<file path="src/rtl/control_sequencer.sv">
// Parametrised instruction sequencer for the processor control unit.
// It walks FETCH/DECODE/execute states and drives the PC, data memory, register file and ALU controls.
module control_sequencer #(
  parameter int IW        = 16,
  parameter int OPW       = 4,
  parameter int DAW       = 8,
  parameter int RAW       = 4,
  parameter int ASW       = 3,
  parameter int LOAD_WAIT = 1
) (
  input  logic           Clk,
  input  logic           ResetN,
  input  logic [IW-1:0]  IR,
  input  logic           Zero,
  input  logic           Resume,
  output logic           PC_clr,
  output logic           PC_up,
  output logic           PC_ld,
  output logic [DAW-1:0] PC_addr,
  output logic           IR_ld,
  output logic [DAW-1:0] D_addr,
  output logic           D_wr,
  output logic           RF_s,
  output logic           RF_W_en,
  output logic [RAW-1:0] RF_W_addr,
  output logic [RAW-1:0] RF_Ra_addr,
  output logic [RAW-1:0] RF_Rb_addr,
  output logic [ASW-1:0] ALU_s0,
  output logic           Illegal,
  output logic           Halted,
  output logic [3:0]     CurrentState
);

  if ((OPW + DAW + RAW > IW) || (OPW + 3 * RAW > IW)) begin : g_bad_fields
    $error("control_sequencer: instruction fields do not fit in IW");
  end
  if (LOAD_WAIT < 1) begin : g_bad_wait
    $error("control_sequencer: LOAD_WAIT must be at least 1");
  end
  if (ASW < 2) begin : g_bad_asw
    $error("control_sequencer: ASW must be at least 2 to encode sub");
  end

  localparam int CW = (LOAD_WAIT > 1) ? $clog2(LOAD_WAIT) : 1;

  typedef enum logic [3:0] {
    S_INIT      = 4'd0,
    S_FETCH     = 4'd1,
    S_DECODE    = 4'd2,
    S_NOOP      = 4'd3,
    S_STORE     = 4'd4,
    S_LOAD_WAIT = 4'd5,
    S_LOAD_WR   = 4'd6,
    S_ADD       = 4'd7,
    S_SUB       = 4'd8,
    S_JMPZ      = 4'd9,
    S_HALT      = 4'd10
  } state_t;

  state_t         state;
  logic [CW-1:0]  wait_cnt;

  logic [OPW-1:0] opcode;
  logic [RAW-1:0] ra;
  logic [RAW-1:0] rb;
  logic [RAW-1:0] rw;
  logic [DAW-1:0] sa;
  logic [DAW-1:0] la;

  assign opcode = IR[IW-1 -: OPW];
  assign ra     = IR[IW-OPW-1 -: RAW];
  assign rb     = IR[IW-OPW-RAW-1 -: RAW];
  assign rw     = IR[RAW-1:0];
  assign sa     = IR[DAW-1:0];
  assign la     = IR[IW-OPW-1 -: DAW];

  assign CurrentState = state;

  always_ff @(posedge Clk or negedge ResetN) begin
    if (!ResetN) begin
      state    <= S_INIT;
      wait_cnt <= '0;
    end else begin
      case (state)
        S_INIT:   state <= S_FETCH;
        S_FETCH:  state <= S_DECODE;
        S_DECODE: begin
          case (opcode)
            OPW'(0): state <= S_NOOP;
            OPW'(1): state <= S_STORE;
            OPW'(2): state <= S_LOAD_WAIT;
            OPW'(3): state <= S_ADD;
            OPW'(4): state <= S_SUB;
            OPW'(5): state <= S_HALT;
            OPW'(6): state <= S_JMPZ;
            default: state <= S_NOOP;
          endcase
        end
        // The wait counter only advances here, so it is always zero on entry.
        S_LOAD_WAIT: begin
          if (wait_cnt == CW'(LOAD_WAIT - 1)) begin
            wait_cnt <= '0;
            state    <= S_LOAD_WR;
          end else begin
            wait_cnt <= wait_cnt + CW'(1);
          end
        end
        S_HALT:   if (Resume) state <= S_FETCH;
        S_NOOP, S_STORE, S_LOAD_WR, S_ADD, S_SUB, S_JMPZ: state <= S_FETCH;
        default:  state <= S_INIT;
      endcase
    end
  end

  always_comb begin
    PC_clr     = 1'b0;
    PC_up      = 1'b0;
    PC_ld      = 1'b0;
    PC_addr    = '0;
    IR_ld      = 1'b0;
    D_addr     = '0;
    D_wr       = 1'b0;
    RF_s       = 1'b0;
    RF_W_en    = 1'b0;
    RF_W_addr  = '0;
    RF_Ra_addr = '0;
    RF_Rb_addr = '0;
    ALU_s0     = '0;
    Illegal    = 1'b0;
    Halted     = 1'b0;
    case (state)
      S_INIT:   PC_clr = 1'b1;
      S_FETCH: begin
        IR_ld = 1'b1;
        PC_up = 1'b1;
      end
      S_DECODE: Illegal = (opcode > OPW'(6));
      S_STORE: begin
        D_addr     = sa;
        D_wr       = 1'b1;
        RF_Ra_addr = ra;
      end
      S_LOAD_WAIT, S_LOAD_WR: begin
        D_addr    = la;
        RF_s      = 1'b1;
        RF_W_addr = rw;
        RF_W_en   = (state == S_LOAD_WR);
      end
      S_ADD, S_SUB: begin
        RF_Ra_addr = ra;
        RF_Rb_addr = rb;
        RF_W_addr  = rw;
        RF_W_en    = 1'b1;
        ALU_s0     = (state == S_ADD) ? ASW'(1) : ASW'(2);
      end
      // Zero comes straight from this cycle's ALU result, so the jump decision is not registered.
      S_JMPZ: begin
        RF_Ra_addr = ra;
        PC_addr    = sa;
        PC_ld      = Zero;
      end
      S_HALT:   Halted = 1'b1;
      default: ;
    endcase
  end

endmodule

</file>
<file path="config.mk">
export PLATFORM = asap7
export DESIGN_NAME = control_sequencer
export DESIGN_NICKNAME = d
export VERILOG_FILES = /design/src/rtl/control_sequencer.sv
export SDC_FILE = /design/constraint.sdc
export NUM_CORES = 1
export LEC_CHECK = 0
export BUFFER_PORTS_ARGS = -buffer_cell BUFx2_ASAP7_75t_R
export CAP_MARGIN = 20
export CORE_AREA = 0.8 0.8 6 6.2
export CORNER = WC
export DETAILED_ROUTE_END_ITERATION = 8
export DIE_AREA = 0 0 6.8 7
export PLACE_DENSITY = 0.78
export SYNTH_ARGS = -nofsm -noshare
export SYNTH_HDL_FRONTEND = slang
export SYNTH_SLANG_ARGS = --single-unit
</file>
<file path="constraint.sdc">
# times in ps, capacitances in fF
create_clock -name Clk -period 320 [get_ports Clk]
set_input_delay 16 -clock Clk [delete_from_list [all_inputs] [get_ports Clk]]
set_output_delay 16 -clock Clk [all_outputs]
set_load 10 [all_outputs]
</file>
# Word level (Yosys, flattened, before mapping)
# Cells that the tools add are included.
[totals] regBits=5 output_inout_bits=44 input_bits=20
[op_classes] n_reduce_logical=7 addsub=1 muxes=20 n_lt_le_gt_ge=1 n_eq_ne=18
[ops] op="4-bit by 3-bit equality test with 1-bit output, second input constant" count=7
[ops] op="4-bit one-hot mux with 6 select lines" count=1
[ops] op="4-bit two-way mux" count=5
[ops] op="4-bit one-hot mux with 5 select lines" count=1
[ops] op="4-bit by 2-bit equality test with 1-bit output, second input constant" count=4
[ops] op="8-bit one-hot mux with 2 select lines" count=1
[ops] op="4-bit equality test, second input constant" count=3
[ops] op="4-bit by 1-bit equality test with 1-bit output, second input constant" count=2
[ops] op="1-bit two-way mux" count=8
[ops] op="8-bit two-way mux" count=1
[ops] op="4-bit OR reduction" count=2
[ops] op="7-bit OR reduction" count=1
[ops] op="4-bit by 3-bit greater-than comparator with 1-bit output, second input constant" count=1
[ops] op="4-bit zero test" count=1
[ops] op="2-bit two-way mux" count=2
[ops] op="2-bit inequality test, second input constant" count=2
[ops] op="2-bit OR reduction" count=2
[ops] op="1-bit one-hot mux with 2 select lines" count=1
[ops] op="2-bit AND reduction" count=1
[ops] op="1-bit adder, second input constant" count=1

# Longest topological paths before layout
# Gate-level depths: netlist of run 1.
[logic_depth] depth_word=3 ltp_mapped=6 depth_no_buf=3

# Worst setup path after synthesis of run 1
# No wires, ideal clock.
[synth_path] path_type="register to output" start="register state[0], in the netlist CurrentState[0]" end="output PC_up" path_stages_with_launch=4 required_time_ps=304.0 setup_slack_ps=-87.7 t_arrival_ps=391.7 cell_sequence="DFFASRHQNx1 -> INVx2 -> AND3x1 -> BUFx2"
[synth_via] elab_chain_len=2
[synth_lines] element="start, declared" line="60" rtl="state_t state;"
[synth_lines] element="start signal, assigned" line="81" rtl="state <= S_INIT;"
[synth_lines] element="start signal, assigned" line="85" rtl="S_INIT: state <= S_FETCH;"
[synth_lines] element="start signal, assigned" line="86" rtl="S_FETCH: state <= S_DECODE;"
[synth_lines] element="4-bit by 1-bit equality test with 1-bit output"
[synth_lines] element="1-bit two-way mux"
[synth_lines] element="end, declared" line="17" rtl="output logic PC_up,"
# Every way passes these cells.

# Worst setup path in the final report of run 1
[layout_path] start="register state[1], in the netlist CurrentState[1]" end="output RF_W_addr[0]"
[layout_via] elab_chain_len=3 elab_cells_between_ends=6 cone_classes="eq/ne (4); mux (1); reduce/logical (1)"
[layout_lines] element="4-bit by 3-bit equality test with 1-bit output / 4-bit equality test (equally long branches)" line="131" rtl="case (state)"
[layout_lines] element="4-bit OR reduction (no line) (*)"
[layout_lines] element="4-bit two-way mux (*)" line="131"
[layout_lines] element="end, declared" line="25" rtl="output logic [RAW-1:0] RF_W_addr,"
# Mark *: on every way between the ends. The rest lies on a longest branch, timed or not.

==> flow_summary.toml, run 1 <==
[floorplan]
coreArea_um2 = 26.6
io-pin-count = 64
die_height_um = 7
row_count = 19
start_util = 0.389
fp.dieW_um = 6.80
dieArea_um2 = 47.6

[grt]
overflow = 0
grt_pass1_wl_um = 690
grt_max_degree = 11
first_global_vias = 1345
grt_use_total = 0.121

[detailed_routing]
viasPerCell = 6.45
wirelength_m2_um = 156
initialDrtViolationCount = 29
dr_wl_m4_um = 66
drt-total-wl_um = 541
drc_errors = 0
wl_per_cell_um = 2.48
ant_nets = 0
wl_m3_um = 281
drt_pass1_iterations = 2
vias = 1407

[worst_setup_path]
worstPathArrival_ps = 366
cp_data_required_time_ps = 304
worst-path-max-fanout = 6
crit_type = "reg -> out"
startpoint_type = "register"
end_kind = "primary output"

[synth]
synth.cell_area_um2 = 10.4
post_synth.cell_area_avg_um2 = 0.109
yosys.cell_types.count = 24
synth_seq_cells = 4
synthCells = 95
synth_seq_area_share = 0.146
yosys_warnings = 1

[place]
placed_cells = 195
io_buffers = 62
gp_congestion = 0.487
dpl_cell_area_um2 = 16.6
hpwlAfterDp_um = 258

[sta]
hold_slack_ps = 3.77
period_needed_ps = 382
clock.fmax_ghz = 2.61
drv_slew = 0
worstMarginPinSlew_ps = 84.1
max-slew-margin-rel = 0.737
setup_slack_ps = -62.5
hold_viol = 0
setup_violations = 43
clock_skew_ps = 2.12
rsz0062_at_grt = "true"
finalCritPeriodShare = 1.20

[clocking]
clkSinkCount = 4
insertion_delay_ps = 50
htreeDepth = 1
clkSlewWorstSetupHoldPaths_ps = 16
numCtsBuffers = 3
clock_path_buffers = 2
cts_root_buffer = "BUFx2"
cts_tree = "done"

[min_path]
hp-class = "in -> async"

[power_and_ir_drop]
switching_share = 0.500
internal_power_mw = 0.150
seq_power_share = 0.064
leakagePower_nw = 633
worst_ir_drop_vdd_v = 0.00745
p_comb_frac = 0.896
clkPwrFrac = 0.040
pwr_density_cell_nw_per_um2 = 12200
p_switching_mw = 0.150

[layout]
fillers = 72
antenna_cells = 0
area_growth_pct = 138
nNetsFinal = 202
fin_util = 0.926
instances_no_fill = 218
fin_area_um2 = 24.6
largest_register_ff_count = 4
layout-drive-gt1-share = 0.806

[outcome]
status = "complete, but fails checks"
violations = "setup timing"

[run]
maxCapViolCount = 0
[area by class of cell]
type / instances / area (um^2) / area share
Clock buffer: 3 / 0.219 / 0.00888
Inverter: 8 / 0.598 / 0.0243
Multi-Input combinational cell: 65 / 8.31 / 0.337
Sequential cell: 4 / 1.52 / 0.0616
Tap cell: 38 / 1.11 / 0.0450
Tie cell: 5 / 0.219 / 0.00888
Timing Repair Buffer: 95 / 12.7 / 0.514
[path summary, 6_finish.rpt]
kind	startpoint	slack [ps]	endpoint	cells after the start
setup / recovery	CurrentState[1]	-62	RF_W_addr[0]	5
hold / removal	ResetN	4	CurrentState[1]	3
setup reg to reg	CurrentState[1]	-49	CurrentState[3]	6
hold reg to reg	CurrentState[3]	176	CurrentState[0]	4
max in group asynchronous	ResetN	300	CurrentState[3]	3
min in group Clk	Resume	7	CurrentState[3]	3
[through the flow]
stage / setup TNS [ps] / setup WS [ps] / power [mW]
finish: -2145 / -62.5 / 0.301
global placement: -798 / -34.5 / 0.197
CTS: -1853 / -55.1 / 0.278
global route: -2529 / -71.6 / 0.308
detailed placement: -918 / -41.8 / 0.198
floorplan: -385 / -22.9 / 0.161
[kinds of logic after synthesis]
| group | after synthesis | synth area share |
|---|---|---|
| other | 2 | 0.00845 |
| and+or+nand+nor | 31 | 0.290 |
| buffers and inverters | 26 | 0.211 |
| xor gates and xnor gates | 1 | 0.0155 |
| DFF | 4 | 0.146 |
| AOI/OAI and AO/OA | 31 | 0.328 |
[layer usage]
metal	GRT usage	share of wire	vias up
M1	-	-	498
M3	0.266	0.52	139
M7	0	0	-
M2	0.207	0.29	735
M5	0.0626	0.068	0
M4	0.0523	0.12	35
M6	0	0	0
[worst max-delay path, stage by stage, from the launching register on]
cell and delay [ps]:
DFFASRHQNx1 112, BUFx3 50, INVx5 15, OA211x2 58, OA21x2 42, BUFx6f 35
[cells in the mapped netlist (all sizes together)]
library cell,count,area share
INV,8,0.042
OR3,1,0.0085
AND4,2,0.020
AOI221,1,0.020
AO21,3,0.025
XOR2,1,0.015
TIELO,1,0.0042
OA21,15,0.15
AO32,11,0.12
TIEHI,1,0.0042
NAND2,1,0.0085
AND2,14,0.13
DFFASRHQN,4,0.15
BUF,18,0.17
AND3,8,0.068
NOR3,2,0.031
OR2,1,0.0085
OA211,1,0.011
NOR2,2,0.017
[what timing repair did]
| action | in CTS | in global routing |
|---|---|---|
| setup buffers | 10 | 8 |
| pin swaps | 29 | 10 |
| resized for setup | 159 | 15 |
| endpoints found under the setup margin | 44 | 46 |
| hold endpoints to repair | 4 | 0 |
| gates cloned | 1 | 1 |
| hold buffers | 2 | 0 |
[placed cells by master (no fill, tap or decap), drive strengths merged, types with 2 or more instances in the layout]
cell	count
AND4	3
BUF	98
AND2	14
INV	8
DFFASRHQN	4
AND3	9
TIEHI	4
AO21	3
NOR3	2
NOR2	2
OA21	15
AO32	11
[power by group through the flow]
stage / clock, mW / sequential [mW] / combinational (mW)
finish: 0.0121 / 0.0193 / 0.270
detailed placement: 0 / 0.0223 / 0.175
global placement: 0 / 0.0220 / 0.175
floorplan: 0 / 0.0194 / 0.141
CTS: 0.0119 / 0.0215 / 0.245
global route: 0.0128 / 0.0196 / 0.276
No activity file was read; power rests on OpenSTA's default activity.
==> inputs of run 2 (changes only) <==
--- a/config.mk
+++ b/config.mk
@@ -7,11 +7,12 @@
 export LEC_CHECK = 0
 export BUFFER_PORTS_ARGS = -buffer_cell BUFx2_ASAP7_75t_R
 export CAP_MARGIN = 20
-export CORE_AREA = 0.8 0.8 6 6.2
+export CORE_AREA = 1 1 6.2 6.4
 export CORNER = WC
 export DETAILED_ROUTE_END_ITERATION = 8
-export DIE_AREA = 0 0 6.8 7
+export DIE_AREA = 0 0 7.2 7.4
 export PLACE_DENSITY = 0.78
+export SETUP_SLACK_MARGIN = 30.0
 export SYNTH_ARGS = -nofsm -noshare
 export SYNTH_HDL_FRONTEND = slang
 export SYNTH_SLANG_ARGS = --single-unit
==> run 2 against run 1 <==
Net effect:
- the flow now stops in global routing
- synthesized area unchanged
- synthesized cell count unchanged
==> flow_summary.toml, run 2 <==
[synth]
synthCells = 95
synth.cell_area_um2 = 10.4
synth_async_sr_flop_share = 1.00
synth_top_cell_area_share = 0.148
synth_seq_cells = 4
post_synth.cell_area_avg_um2 = 0.109
synth_flop_cell = "DFFASRHQNx1"
yosys_warnings = 1
synth_seq_area_share = 0.146
synth.most_common_cell = "OA21x2"
synth_top_cell_by_area = "OA21x2"
ys_top_cells_by_area = "OA21x2, DFFASRHQNx1, AO32x1, AND2x2, BUFx3"
yosys-top-cells-count = "OA21x2, AND2x2, AO32x1, BUFx3, AND3x1"
yosys.cell_types.count = 24

[floorplan]
fp.dieW_um = 7.20
row_count = 19
start_util = 0.393
die_height_um = 7.40
io-pin-count = 64

[place]
dpl_cell_area_um2 = 17.1
hpwlAfterDp_um = 273
gp_congestion = 0.505
io_buffers = 62

[grt]
grt_max_degree = 10

[outcome]
status = "stopped before the end"
lastStage = "global routing"
error_line = "[ERROR DPL-0033] detailed placement checks failed during check placement."

[clocking]
clkSinkCount = 4
cts_root_buffer = "BUFx2"
clock_path_buffers = 2
htreeDepth = 1
numCtsBuffers = 3

[sta]
endpoint_type = "output port"
postGrtWorstEndpoint = "PC_addr[1]"
==> run 2: cell families after synthesis <==
family | share of synthesized area
AOI/OAI and AO/OA | 0.328
xor gates and xnor gates | 0.0155
buffers and inverters | 0.211
DFF | 0.146
other | 0.00845
and+or+nand+nor | 0.290
==> run 2: stage by stage <==
stage          TNS, ps  hold WS [ps]  utilization  std cells  worst slack, ps
2_1_floorplan     -357         -12.2            -         98            -22.4
3_3_place_gp      -678          11.4        0.650        199            -33.4
3_5_place_dp      -780          11.5        0.650        199            -37.6
4_1_cts          -1823          3.81        0.918        217            -62.2
==> run 2: what timing repair did <==
item,4_1_cts
cloned,2
pin swaps,18
setup endpoints to repair,47
gates resized for setup,163
setup buffers,11
hold buffers,2
hold endpoints to repair,4
==> inputs of run 3 (changes only) <==
--- a/config.mk
+++ b/config.mk
@@ -7,12 +7,11 @@
 export LEC_CHECK = 0
 export BUFFER_PORTS_ARGS = -buffer_cell BUFx2_ASAP7_75t_R
 export CAP_MARGIN = 20
-export CORE_AREA = 1 1 6.2 6.4
+export CORE_AREA = 1 1 9.1 9.3
 export CORNER = WC
 export DETAILED_ROUTE_END_ITERATION = 8
-export DIE_AREA = 0 0 7.2 7.4
-export PLACE_DENSITY = 0.78
-export SETUP_SLACK_MARGIN = 30.0
+export DIE_AREA = 0 0 10.1 10.3
+export PLACE_DENSITY_LB_ADDON = 0.15
 export SYNTH_ARGS = -nofsm -noshare
 export SYNTH_HDL_FRONTEND = slang
 export SYNTH_SLANG_ARGS = --single-unit
==> run 3 against run 2 <==
Net effect:
- the flow now finishes, with violations (setup timing)
==> flow_summary.toml, run 3 (synthesis gave the netlist of run 1 again) <==
[outcome]
status = "complete, but fails checks"
violations = "setup timing"

[sta]
drv_slew = 0
max-slew-margin-rel = 0.737
rsz0062_at_grt = "true"
period_needed_ps = 372
setup_violations = 43
hold_viol = 0
clock.fmax_ghz = 2.69
clock_skew_ps = 2.01
setup_slack_ps = -51.5
tns_ps = -1627
worstMarginPinSlew_ps = 84.3
finalCritPeriodShare = 1.16

[grt]
grtUsagem2 = 0.101
grt_use_total = 0.0454
m3_usage = 0.0869
grt_pass1_wl_um = 615
grt_max_degree = 11
grtUsagem4 = 0.0223
overflow = 0
first_global_vias = 1248
grt.busiest_layer = "M2"

[floorplan]
die_height_um = 10.3
start_util = 0.159
coreArea_um2 = 65.2
dieArea_um2 = 104
fp.dieW_um = 10.1
io-pin-count = 64
row_count = 30

[detailed_routing]
wirelength_m2_um = 163
drt-total-wl_um = 406
viasPerCell = 5.16
wl_per_cell_um = 1.71
dr_wl_m4_um = 49
vias = 1227
drc_errors = 0
wl_m3_um = 182
drt_pass1_iterations = 2
ant_nets = 0
initialDrtViolationCount = 28

[worst_setup_path]
worst-path-max-fanout = 5
path_cells = "BUFx3 -> AND3x4 -> AO32x1 -> BUFx6f"
cp_top_family = "flip-flops"
critPathBufInv = 2
end_kind = "primary output"
startpoint_type = "register"
worstPathArrival_ps = 356
crit_type = "reg -> out"
crit_path_max_incr_delay_ps = 117
worst_path_max_delay_cell = "DFFASRHQNx1"
cp_data_required_time_ps = 304

[place]
placed_cells = 220
hpwlAfterDp_um = 321
io_buffers = 62
place_ws_ps = -36.8
gp_congestion = 0.518

[power_and_ir_drop]
pwr_density_cell_nw_per_um2 = 12100
p_switching_mw = 0.142
switching_share = 0.474
seq_power_share = 0.064
internal_power_mw = 0.157
leakagePower_nw = 613
clkPwrFrac = 0.039
p_comb_frac = 0.897
worst_ir_drop_vdd_v = 0.00288

[run]
maxCapViolCount = 0

[min_path]
hp-class = "in -> async"

[layout]
seq_area_um2 = 1.52
area_growth_pct = 140
nNetsFinal = 200
largest_register_ff_count = 4
layout_common_cells = "BUFx6f, BUFx2, OA21x2, BUFx12f, AND2x4"
final_common_cell = "BUFx6f"
multi_input_area_um2 = 7.93
antenna_cells = 0
layout-drive-gt1-share = 0.798
fillers = 313
instances_no_fill = 238

[clocking]
cts_tree = "done"
cts_root_buffer = "BUFx2"
clkSlewWorstSetupHoldPaths_ps = 14
numCtsBuffers = 3
clock_path_buffers = 2
clkSinkCount = 4
insertion_delay_ps = 50
htreeDepth = 1
## run 3: layer usage
metal,vias to the layer above,part of all wire
M4,17,0.12
M2,622,0.40
M6,0,0
M5,0,0.025
M3,94,0.45
M1,494,-
M7,-,0
## run 3: worst register-to-register path, stage delays in order, from the launching register on
cell         delay [ps]
DFFASRHQNx1         111
AND2x4               46
BUFx6f               25
BUFx6f               22
AND4x1               57
AO32x1               41
## run 3: repair_timing
item	4_1_cts	5_1_grt
gates cloned	1	1
resized for setup	153	16
hold endpoints to repair	4	0
setup endpoints to repair	43	43
pin swaps	27	16
setup buffers	7	4
hold buffers	2	0
## run 3: path summary, 6_finish.rpt
kind                            startpoint         endpoint  slack, ps  cells past startpoint
min reg2reg                CurrentState[3]  CurrentState[0]        162                      4
min                                 ResetN  CurrentState[1]          4                      3
min in group Clk                    Resume  CurrentState[3]          6                      3
max                        CurrentState[0]        D_addr[7]        -52                      4
max in group asynchronous           ResetN  CurrentState[2]        300                      3
max reg2reg                CurrentState[0]  CurrentState[3]        -15                      5
## run 3: through the flow
stage	power (mW)	hold slack [ps]	util	instance area (um^2)
2_1_floorplan	0.161	-12.2	-	11.9
3_3_place_gp	0.202	12.2	0.268	17.5
3_5_place_dp	0.202	12.3	0.268	17.5
4_1_cts	0.282	3.95	0.366	23.8
5_1_grt	0.310	2.62	0.381	24.8
6_report	0.300	3.86	0.381	24.8
## run 3: final cells by class
class                   instances  area share
tie cells                       5     0.00880
clock buffers                   3     0.00880
inverters                       8      0.0241
flip-flops and latches          4      0.0610
repair buffers                 93       0.508
multi-input cells              65       0.319
well taps                      60      0.0704
## run 3: power groups by stage
stage	Clock [mW]	Sequential (mW)	Combinational (mW)
floorplan	0	0.0194	0.141
global placement	0	0.0195	0.182
detailed placement	0	0.0195	0.182
CTS	0.0118	0.0193	0.251
global route	0.0128	0.0196	0.278
finish	0.0116	0.0193	0.269
==> inputs of run 4 (changes only) <==
--- a/config.mk
+++ b/config.mk
@@ -5,7 +5,7 @@
 export SDC_FILE = /design/constraint.sdc
 export NUM_CORES = 1
 export LEC_CHECK = 0
-export BUFFER_PORTS_ARGS = -buffer_cell BUFx2_ASAP7_75t_R
+export BUFFER_PORTS_ARGS = -buffer_cell BUFx3_ASAP7_75t_R
 export CAP_MARGIN = 20
 export CORE_AREA = 1 1 9.1 9.3
 export CORNER = WC
==> run 4 against run 3 <==
Net effect:
- the run still ends with setup timing unresolved
- sequential power is essentially flat
- critical endpoint is now D_addr[2]
- die area unchanged
- non-clock buffer count grew 2
- critical path depth is the same
- highest routed layer unchanged
- first-iteration DRC count down 68%
- register-to-register slack gained 4 ps
- critical path type unchanged
- worst setup slack lost 8.0 ps
- clock skew decreased by 0.31 ps
==> flow_summary.toml, run 4 (synthesis gave the netlist of run 1 again) <==
[detailed_routing]
drt-total-wl_um = 429
wirelength_m2_um = 170
initialDrtViolationCount = 9
viasPerCell = 5.19
drc_errors = 0
ant_nets = 0
wl_m3_um = 201
drt_pass1_iterations = 2
wl_per_cell_um = 1.79
dr_wl_m4_um = 44
vias = 1246

[sta]
worstMarginPinSlew_ps = 84.9
setup_slack_ps = -59.5
clock_skew_ps = 1.70
period_needed_ps = 380
setup_violations = 41
tns_ps = -1757
rsz0062_at_grt = "true"
finalCritPeriodShare = 1.19
hold_viol = 0
drv_slew = 0
max-slew-margin-rel = 0.735
clock.fmax_ghz = 2.63
hold_slack_ps = 2.77

[clocking]
insertion_delay_ps = 49
clock_path_buffers = 2
htreeDepth = 1
clkSlewWorstSetupHoldPaths_ps = 14
cts_root_buffer = "BUFx2"
clkSinkCount = 4
numCtsBuffers = 3
cts_tree = "done"

[outcome]
status = "complete, but fails checks"
violations = "setup timing"

[layout]
fin_util = 0.395
nNetsFinal = 202
fin_area_um2 = 25.7
final_common_cell = "BUFx6f"
multi_input_area_um2 = 8.11
layout-drive-gt1-share = 0.800
instances_no_fill = 240
seq_area_um2 = 1.52
antenna_cells = 0
layout_common_cells = "BUFx6f, BUFx3, BUFx12f"
largest_register_ff_count = 4
fillers = 309
area_growth_pct = 149

[grt]
grt_use_total = 0.0491
first_global_vias = 1254
grt_pass1_wl_um = 656
overflow = 0
grt_max_degree = 11

[worst_setup_path]
cp_data_required_time_ps = 304
path_common_cell = "BUFx6f"
rrSetupSlack_ps = -11
startpoint_type = "register"
crit_path_max_incr_delay_ps = 118
end_kind = "primary output"
path_cells = "XOR2x2 -> BUFx6f -> AO32x1 -> BUFx6f"
crit_type = "reg -> out"
worst-path-max-fanout = 5
worst_path_max_delay_cell = "DFFASRHQNx1"
worstPathArrival_ps = 364

[place]
dpl_cell_area_um2 = 18.6
io_buffers = 62
place_ws_ps = -29.4
gp_congestion = 0.519
hpwlAfterDp_um = 327
placed_cells = 222

[min_path]
hp-class = "in -> async"

[floorplan]
start_util = 0.159
row_count = 30
fp.dieW_um = 10.1
coreArea_um2 = 65.2
die_height_um = 10.3
dieArea_um2 = 104
io-pin-count = 64

[power_and_ir_drop]
switching_share = 0.474
seq_power_share = 0.062
p_comb_frac = 0.900
internal_power_mw = 0.160
clkPwrFrac = 0.037
power_mw = 0.306
worst_ir_drop_vdd_v = 0.00256
p_switching_mw = 0.145
leakagePower_nw = 650
pwr_density_cell_nw_per_um2 = 11900

[run]
maxCapViolCount = 0
==> run 4: path summary, 6_finish.rpt <==
check / start / endpoint / depth (start not counted)
setup / recovery: CurrentState[0] / D_addr[2] / 4
hold / removal: ResetN / CurrentState[3] / 3
setup reg to reg: CurrentState[0] / CurrentState[0] / 6
hold reg to reg: CurrentState[3] / CurrentState[0] / 4
max in group asynchronous: ResetN / CurrentState[2] / 3
min in group Clk: Resume / CurrentState[3] / 3
==> run 4: timing repair <==
action	CTS	global route
gates resized for setup	128	6
hold buffers	2	0
gates cloned	2	0
endpoints found under the hold margin	4	0
setup buffers	7	4
endpoints found under the setup margin	41	44
pin swaps	33	10
==> run 4: worst max-delay path, delay by kind of cell (launching register included) <==
kind / cells / cell delay (ps)
compound gates: 1 / 49
xor+xnor: 1 / 72
flops: 1 / 118
buf+inv: 2 / 72
==> run 4: layout make-up <==
| cell class | count | share of cell area |
|---|---|---|
| Timing Repair Buffer | 95 | 0.518 |
| Tap cell | 60 | 0.0680 |
| Sequential cell | 4 | 0.0589 |
| Inverter | 8 | 0.0232 |
| Tie cell | 5 | 0.00849 |
| Clock buffer | 3 | 0.00849 |
| Multi-Input combinational cell | 65 | 0.315 |
==> run 4: power groups by stage <==
stage | Combinational, mW | Clock, mW | Sequential, mW
floorplan | 0.141 | 0 | 0.0194
global placement | 0.196 | 0 | 0.0195
detailed placement | 0.196 | 0 | 0.0195
CTS | 0.264 | 0.0118 | 0.0191
global route | 0.283 | 0.0124 | 0.0194
finish | 0.275 | 0.0115 | 0.0191
==> run 4: metal layers <==
layer	share of wire	vias up	track usage
M7	0	-	0
M5	0.028	0	0.0111
M2	0.40	656	0.105
M3	0.47	77	0.0986
M6	0	0	0
M1	-	497	-
M4	0.10	16	0.0235
